[config.mk]
export PLATFORM = asap7
export DESIGN_NAME = tx_msg_sched
export DESIGN_NICKNAME = d
export VERILOG_FILES = /design/src/rtl/tx_msg_sched.sv
export SDC_FILE = /design/constraint.sdc
export NUM_CORES = 1
export LEC_CHECK = 0
export BUFFER_PORTS_ARGS = -buffer_cell BUFx2_ASAP7_75t_R
export CORE_ASPECT_RATIO = 1.2
export CORE_MARGIN = 3
export CORE_UTILIZATION = 55
export CORNER = BC
export CTS_BUF_LIST = BUFx8_ASAP7_75t_R
export DETAILED_ROUTE_END_ITERATION = 16
export GPL_TIMING_DRIVEN = 0
export PLACE_DENSITY_LB_ADDON = 0.08
export SLEW_MARGIN = 10
export SYNTH_ARGS = -nofsm -noshare
export SYNTH_HDL_FRONTEND = slang
export SYNTH_SLANG_ARGS = --single-unit
export TNS_END_PERCENT = 20
[constraint.sdc]
# times in ps, capacitances in fF
create_clock -name clk -period 390 [get_ports clk]
set_input_delay 78 -clock clk [delete_from_list [all_inputs] [get_ports clk]]
set_output_delay 78 -clock clk [all_outputs]
set_load 1 [all_outputs]
[src/rtl/tx_msg_sched.sv]
// rtl/tx_msg_sched.sv - round-robin message send scheduler with downstream credit tracking
//
// Purpose: collects per-slot send requests from the message table, grants one
// slot at a time to the TX FSM (IDLE -> GRANT -> BUSY), reports completion
// back to the table, and tracks credits for the downstream switch input buffer.
//
// Ports:
//   clk           - clock, all state on rising edge
//   n_rst         - asynchronous active-low reset
//   trigger_send  - per-slot send request pulses
//   send_valid    - granted slot offered to TX FSM (GRANT state)
//   send_id       - granted slot index
//   send_ready    - TX FSM accepts the offered slot
//   send_done     - TX FSM finished the packet (pulse)
//   msg_done      - one-hot completion pulse to the message table
//   flit_sent     - one flit pushed downstream this cycle
//   credit_return - downstream freed one buffer entry this cycle
//   credits       - current credit count
//   flit_ok       - TX FSM may push a flit this cycle
//   busy          - scheduler in GRANT or BUSY
module tx_msg_sched #(
  parameter int NUM_MSGS = 4,
  parameter int DEPTH    = 8
) (
  input  logic                         clk,
  input  logic                         n_rst,
  input  logic [NUM_MSGS-1:0]          trigger_send,
  output logic                         send_valid,
  output logic [$clog2(NUM_MSGS)-1:0]  send_id,
  input  logic                         send_ready,
  input  logic                         send_done,
  output logic [NUM_MSGS-1:0]          msg_done,
  input  logic                         flit_sent,
  input  logic                         credit_return,
  output logic [$clog2(DEPTH+1)-1:0]   credits,
  output logic                         flit_ok,
  output logic                         busy
);

  localparam int ID_W  = $clog2(NUM_MSGS);
  localparam int ID_W1 = ID_W + 1;
  localparam int CW    = $clog2(DEPTH + 1);

  typedef enum logic [1:0] {
    S_IDLE  = 2'd0,
    S_GRANT = 2'd1,
    S_BUSY  = 2'd2
  } state_t;

  state_t              r_state;
  logic [NUM_MSGS-1:0] r_pending;
  logic [ID_W-1:0]     r_send_id;
  logic [ID_W-1:0]     r_rr_ptr;
  logic [CW-1:0]       r_credits;

  logic                w_any;
  logic [ID_W-1:0]     w_win;
  logic [ID_W1-1:0]    w_sum;
  logic [NUM_MSGS-1:0] w_id_onehot;
  logic [NUM_MSGS-1:0] w_clr;
  logic [ID_W-1:0]     w_next_ptr;
  logic [CW-1:0]       w_cred_next;

  assign w_any       = |r_pending;
  assign w_id_onehot = NUM_MSGS'(1) << r_send_id;
  assign w_clr       = (r_state == S_GRANT && send_ready) ? w_id_onehot : '0;
  assign w_next_ptr  = (r_send_id == ID_W'(NUM_MSGS - 1)) ? '0 : r_send_id + ID_W'(1);

  // Scan offsets from farthest to nearest so the first set bit at or after
  // rr_ptr (with wrap) is the last assignment and therefore wins.
  always_comb begin
    w_win = '0;
    w_sum = '0;
    for (int k = NUM_MSGS - 1; k >= 0; k--) begin
      w_sum = {1'b0, r_rr_ptr} + ID_W1'(k);
      if (w_sum >= ID_W1'(NUM_MSGS)) begin
        w_sum = w_sum - ID_W1'(NUM_MSGS);
      end
      if (r_pending[w_sum[ID_W-1:0]]) begin
        w_win = w_sum[ID_W-1:0];
      end
    end
  end

  always_ff @(posedge clk or negedge n_rst) begin
    if (!n_rst) begin
      r_state   <= S_IDLE;
      r_pending <= '0;
      r_send_id <= '0;
      r_rr_ptr  <= '0;
    end else begin
      // A new trigger overrides the acceptance clear, so a slot re-triggered
      // while being accepted is sent again later.
      r_pending <= (r_pending & ~w_clr) | trigger_send;
      case (r_state)
        S_IDLE: begin
          if (w_any) begin
            r_send_id <= w_win;
            r_state   <= S_GRANT;
          end
        end
        S_GRANT: begin
          if (send_ready) begin
            r_state <= S_BUSY;
          end
        end
        S_BUSY: begin
          if (send_done) begin
            r_rr_ptr <= w_next_ptr;
            r_state  <= S_IDLE;
          end
        end
        default: r_state <= S_IDLE;
      endcase
    end
  end

  // Credits track the downstream buffer regardless of scheduler state.
  always_comb begin
    w_cred_next = r_credits;
    if (flit_sent && !credit_return && r_credits != '0) begin
      w_cred_next = r_credits - CW'(1);
    end else if (credit_return && !flit_sent && r_credits != CW'(DEPTH)) begin
      w_cred_next = r_credits + CW'(1);
    end
  end

  always_ff @(posedge clk or negedge n_rst) begin
    if (!n_rst) begin
      r_credits <= CW'(DEPTH);
    end else begin
      r_credits <= w_cred_next;
    end
  end

  assign send_valid = (r_state == S_GRANT);
  assign send_id    = r_send_id;
  assign busy       = (r_state != S_IDLE);
  assign msg_done   = (r_state == S_BUSY && send_done) ? w_id_onehot : '0;
  assign credits    = r_credits;
  assign flit_ok    = (r_credits != '0) && (r_state == S_BUSY);

endmodule

==> results of run 1 <==
-- per-stage QoR --
| stage | std cells | setup WS [ps] | cell area [sq um] |
|---|---|---|---|
| final | 179 | 136 | 17.5 |
| after detailed placement | 175 | 162 | 16.8 |
| after CTS | 179 | 137 | 17.5 |
| after global placement | 175 | 161 | 16.8 |
| after floorplan | 115 | 190 | 14.1 |
| after global routing | 179 | 131 | 17.5 |
-- metal layers --
| metal | wire (um) | GRT usage [%] | vias to the layer above |
|---|---|---|---|
| M3 | 128 | 5.04 | 48 |
| M1 | - | - | 407 |
| M5 | 21 | 1.54 | 0 |
| M7 | 0 | 0 | - |
| M4 | 32 | 2.06 | 17 |
| M2 | 112 | 6.27 | 554 |
| M6 | 0 | 0 | 0 |
-- worst paths after layout --
path	from	to	slack (ps)	depth (start not counted)
worst max-delay path	r_state[1]$_DFFE_PN0P_	msg_done[1]	136	4
worst min-delay path	n_rst	credits[0]$_DFFE_PN0P_	49	1
worst max register to register	credits[1]$_DFFE_PN0P_	credits[2]$_DFFE_PN0P_	250	5
worst min register to register	r_rr_ptr[1]$_DFFE_PN0P_	r_rr_ptr[1]$_DFFE_PN0P_	54	2
max in group asynchronous	n_rst	credits[3]$_DFFE_PN1P_	314	1
min in group clk	r_rr_ptr[1]$_DFFE_PN0P_	r_rr_ptr[1]$_DFFE_PN0P_	54	2
-- cell families (layout without fill, tap and decap cells) --
logic type,count (synthesis),count (layout),synth area share (%)
AO/OA/AOI/OAI,25,25,20.2
XOR/XNOR,2,2,2.49
buffers and inverters,22,48,10.8
flip-flops,14,14,39.4
other,1,14,0.324
AND/OR/NAND/NOR,38,38,26.8
-- registers in the layout (all words and copies together), names as in the netlist --
register / cells
r_state: 2
credits: 4
r_rr_ptr: 2
send_id: 2
r_pending: 4
-- layout by cell type, fill, tap and decap left out, types with 3 or more instances in the layout --
cell type     n
INVx2         5
BUFx2        23
NAND2x1       8
OR5x1         3
TIEHIx1      14
AND2x2        4
INVx1        11
AO21x1        9
BUFx8         4
OR3x1         5
AOI21x1       5
AND3x1       11
OAI21x1       3
DFFASRHQNx1  14
-- report_power, final --
group | leakage (nW) | internal (mW) | switching [mW]
registers | 1.66 | 0.0807 | 0.0209
logic | 7.13 | 0.0879 | 0.0940
clock network | 0.609 | 0.0462 | 0.0194
total | 9.40 | 0.215 | 0.134
-- synth_stat cells (all sizes together) --
| cell | count |
|---|---|
| INV | 17 |
| TIEHI | 1 |
| AO32 | 2 |
| AND3 | 11 |
| NAND2 | 9 |
| AO21 | 10 |
| OA211 | 1 |
| XNOR2 | 2 |
| DFFASRHQN | 14 |
| OR2 | 2 |
| OR3 | 5 |
| AOI21 | 5 |
| AND2 | 4 |
| OA21 | 2 |
| OR5 | 3 |
| AND4 | 3 |
| NOR2 | 1 |
| AOI211 | 2 |
| BUF | 5 |
| OAI21 | 3 |
-- worst max-delay path, delay by kind of cell, from the launching register on --
kind	cells	cell delay (ps)
buf+inv	2	34
simple gates	2	50
flops	1	58
-- final cells by class --
type	instances	area (sq um)	share of cell area [%]
timing repair buffer	22	1.60	9.18
inverter	17	0.919	5.26
tap	38	1.11	6.34
tie	14	0.612	3.51
buffer	5	0.539	3.09
multi-input combinational	65	6.68	38.2
clock buffer	4	0.700	4.01
sequential	14	5.31	30.4
==> metrics.md, run 1 <==
| Metric | Value |
|---|---|
| Status | finished, final reports clean |
| Fmax | 3.94 GHz |
| Fin. Hold Viols | 0 |
| Worst-path clk slew | 10 ps |
| Post-cts sizing count | 0 |
| Mapped Cells | 102 |
| Sequential area share after synthesis | 39.4% |
| GP Congestion | 0.517 |
| First-pass GRT wire length | 469 um |
| Most area-consuming cells after synthesis | DFFASRHQNx1 (39%), AND3x1 (7.1%), AO21x1 (5.8%) |
| TritonCTS clock tree | done |
| CP max stage delay | 58 ps |
| Final Max Tran Viols | 0 |
| Pwr per Cell Area | 20000 mW/mm^2 |
| Synth Area per Inst | 0.132 sq um |
| Post-CTS setup buffer count | 0 |
| Synth warn | 1 |
| Slew HR | 85.0% |
| Pwr Total | 0.349 mW |
| Die width | 10.5 um |
| Share of layout cells above drive strength 1 | 35.5% |
| Worst path slowest cell | DFFASRHQNx1 |
| CTS root buf | BUFx8 |
| Number of global-route vias before repair | 1010 |
| Total gr overflow | 0 |
| Most used cell, CP | AND3x1 |
| Die Y | 11.4 um |
| Peak supply drop | 7.50 mV |
| DRT iter0 DRCs | 23 |
| Io pins | 23 |
| Total global-route track usage | 3.01% |
| Cts bufs inserted | 3 |
| Critical setup path kind | reg -> out |
| Max clock buf depth | 2 |
| Worst Path Required | 312 ps |
| Final setup viols | 0 |
| Crit-path cells | INVx2 > AND3x1 > AND3x1 > BUFx2 |
| Diode count | 0 |
| Cell variety after synth | 29 |
| Mapped Area | 13.5 sq um |
| Post-detail-place hpwl | 238 um |
| Crit path max fanout | 7 |
| Overall die area | 120 sq um |
| Final period util | 65.0% |
| # hold bufs at CTS | 0 |
| Port Buf Inserts | 22 |
| WL/cell | 1.65 um |
| H-tree depth | 1 |
| Insertion delay to the later sink of the worst-skew pair | 33 ps |
| 1st-pass router iterations | 2 |
| RSZ-0062 raised after global routing | no |
| Lkg Pwr | 9.40 nW |
| Final hold slack | 49.1 ps |
| Vias | 1026 |
| Total negative slack | 0 ps |
| Routed WL | 295 um |
| Drt drc | 0 |
| # rows | 19 |
| Nets@finish | 152 |
| Starting density of the core | 58.7% |
| Synth Register Bits | 14 |
| CP startpoint kind | flip-flop |
| Largest area contributor in the netlist | DFFASRHQNx1 |
| Clk sinks | 14 |
| Core Region | 23.0 sq um |
| Nature of the critical path endpoint | primary output |
| Share of the synthesized area in the top cell type | 39.4% |
| Worst hold path type | in -> async |
| Worst slew pin tran | 47.9 ps |
| Final ANT Viol Nets | 0 |
| Max-Cap Viols | 0 |
| Minimum clock period | 254 ps |
| Filler Cell Count | 130 |
| Largest net degree at the start of global routing | 15 |
| Vias/cell | 5.73 |
| Final core occ | 76.0% |
| Skew final | 0.865 ps |
| Syn-to-layout area delta | 29.5% |
| Crit path DAT | 176 ps |
Power figures use the tool's default switching activity.
==> run 2, diff against run 1 <==
CORE_UTILIZATION = 51   (was 55)
clock period = 214 ps   (was 390 ps; I/O delays follow)
==> run 2 against run 1 <==
Critical path type unchanged. Largest power group unchanged. Global-route usage is 0.087 points lower. Highest routed layer unchanged. Die area is 3.5% higher. Final cell count is 0.56% higher.
==> metrics.md, run 2 (synthesis gave the netlist of run 1 again) <==
| Metric | Value |
|---|---|
| Starting density of the core | 56.6% (-2.0 points) |
| Post-cts sizing count | 0 (unchanged) |
| R2R Path End | credits[2]$_DFFE_PN0P_ |
| CTS root buf | BUFx8 |
| Number of global-route vias before repair | 989 (-2.1%) |
| Max-Cap Viols | 0 (unchanged) |
| Diode count | 0 (unchanged) |
| Wl on M2 | 101 um (-9.8%) |
| Worst slew pin tran | 47.6 ps (-0.307 ps) |
| M3 wire length | 136 um (+6.3%) |
| Placed cell areas | 16.8 sq um (unchanged) |
| Nature of the critical path endpoint | primary output |
| R2R Setup Slk | 73 ps (-177 ps) |
| Insertion delay to the later sink of the worst-skew pair | 33 ps (about the same) |
| Io pins | 23 (unchanged) |
| Largest net degree at the start of global routing | 15 (unchanged) |
| Pwr per Cell Area | 36500 mW/mm^2 (+83%) |
| Total negative slack | 0 ps (unchanged) |
| Pwr Total | 0.641 mW (+84%) |
| First-pass GRT wire length | 456 um (-2.8%) |
| R2R depth | 5 (unchanged) |
| Worst hold path type | in -> async |
| Share of layout cells above drive strength 1 | 35.9% (+0.45 points) |
| Post-CTS setup buffer count | 1 (+1) |
| Worst r2r src | credits[1]$_DFFE_PN0P_ |
| Overall die area | 124 sq um (+3.5%) |
| Total gr overflow | 0 (unchanged) |
| DRT iter0 DRCs | 40 (+74%) |
| CP max stage delay | 46 ps (-12 ps) |
| WL/cell | 1.65 um (+0.12%) |
| Fmax | 4.97 GHz |
| H-tree depth | 1 (unchanged) |
| Die Y | 11.6 um (+1.8%) |
| Skew final | 0.993 ps (+0.128 ps) |
| Dpl ws | 31.4 ps (-130 ps) |
| Crit-path cells | INVx2 > AND3x1 > AND3x1 > BUFx2 |
| Fin. Hold Viols | 0 (unchanged) |
| Crit path max fanout | 7 (unchanged) |
| Die width | 10.7 um (+1.7%) |
| Final instance area | 17.6 sq um (+0.50%) |
| P_int | 0.395 mW (+84%) |
| Peak supply drop | 13.2 mV (+77%) |
| Worst path slowest cell | DFFASRHQNx1 |
| Lkg Pwr | 9.50 nW (+1.0%) |
| Most frequent cells in the layout | BUFx2 (23), DFFASRHQNx1 (14), TIEHIx1 (14) |
| Final core occ | 73.7% (-2.3 points) |
| Max clock buf depth | 2 (unchanged) |
| Clk network pwr share | 18.5% (-0.3 points) |
| Final period util | 94.0% |
| Sw power | 0.245 mW (+83%) |
| # hold bufs at CTS | 0 (unchanged) |
| CP startpoint kind | flip-flop |
| GP Congestion | 0.512 (-0.87%) |
| RSZ-0062 raised after global routing | no |
| Filler Cell Count | 130 (unchanged) |
| Final ANT Viol Nets | 0 (unchanged) |
| Critical setup path kind | reg -> out |
| Sequential power share | 28.2% (-0.9 points) |
| Slew HR | 85.1% (+0.096 points) |
| Total global-route track usage | 2.92% (-0.087 points) |
| Vias/cell | 5.74 (+0.12%) |
| Final setup viols | 0 (unchanged) |
| Crit path DAT | 158 ps (-17 ps) |
| Final Max Tran Viols | 0 (unchanged) |
| WP buf/inv | 2 (unchanged) |
| Sw frac | 38.3% (-0.18 points) |
| Clk sinks | 14 (unchanged) |
| Commonest non-fill, non-tap cell in the layout | BUFx2 |
| Nets@finish | 153 (+0.66%) |
| Cts bufs inserted | 3 (unchanged) |
| Syn-to-layout area delta | 30.2% |
| # rows | 19 (unchanged) |
| Routed M4 length | 36 um (+13%) |
| Post-route insts no fill | 180 (+0.56%) |
| Most used cell, CP | AND3x1 |
| Combinational share of power | 53.3% (+1.2 points) |
| Worst-path clk slew | 10 ps (about the same) |
| Minimum clock period | 201 ps |
| Drt drc | 0 (unchanged) |
| Post-detail-place hpwl | 243 um (+2.0%) |
| 1st-pass router iterations | 2 (unchanged) |
| TritonCTS clock tree | done |
| Vias | 1033 (+0.68%) |
| Routed WL | 297 um (+0.68%) |
| Final hold slack | 14.0 ps (-35.1 ps) |
| Port Buf Inserts | 22 (unchanged) |
| Cell family with most CP delay | simple AND/OR/NAND/NOR gates |
| Status | finished, final reports clean |
| Worst Path Required | 171 ps (-141 ps) |
| Placed cells | 175 (unchanged) |
| Core Region | 23.8 sq um (+3.6%) |
| PnR worst setup slack | 12.8 ps (-124 ps) |
[run 2: changes by cell type in the layout (fill, tap and decap cells not counted), sizes merged]
cell | previous run | this run
BUF | 31 | 32
[run 2: final cells by class]
class	instances	area, sq um	area share [%]
Multi-Input combinational cell	65	6.68	38.0
Sequential cell	14	5.31	30.2
Timing Repair Buffer	23	1.69	9.63
Tap cell	38	1.11	6.31
Inverter	17	0.919	5.23
Clock buffer	4	0.700	3.99
Tie cell	14	0.612	3.49
Buffer	5	0.539	3.07
[run 2: power groups by stage]
stage / registers [mW] / clock network, mW / logic [mW]
2_1_floorplan: 0.182 / 0 / 0.269
3_3_place_gp: 0.186 / 0 / 0.330
3_5_place_dp: 0.187 / 0 / 0.333
4_1_cts: 0.180 / 0.119 / 0.344
5_1_grt: 0.183 / 0.124 / 0.359
6_report: 0.181 / 0.118 / 0.341
[run 2: metal layers]
layer | vias up | track usage (%) | share of wire, %
M5 | 0 | 1.32 | 7.4
M6 | 0 | 0 | 0
M7 | - | 0 | 0
M1 | 409 | - | -
M3 | 55 | 5.24 | 46
M2 | 553 | 6.04 | 34
M4 | 16 | 1.77 | 12
[run 2: how the worst max path moves through the flow]
stage / end / cells after the start / from
after floorplan: msg_done[0] / 3 / r_state[1]$_DFFE_PN0P_
after global placement: msg_done[0] / 4 / r_state[1]$_DFFE_PN0P_
after detailed placement: msg_done[1] / 4 / r_state[1]$_DFFE_PN0P_
after CTS: msg_done[0] / 4 / r_state[1]$_DFFE_PN0P_
after global routing: msg_done[1] / 4 / r_state[1]$_DFFE_PN0P_
final: msg_done[0] / 4 / r_state[1]$_DFFE_PN0P_
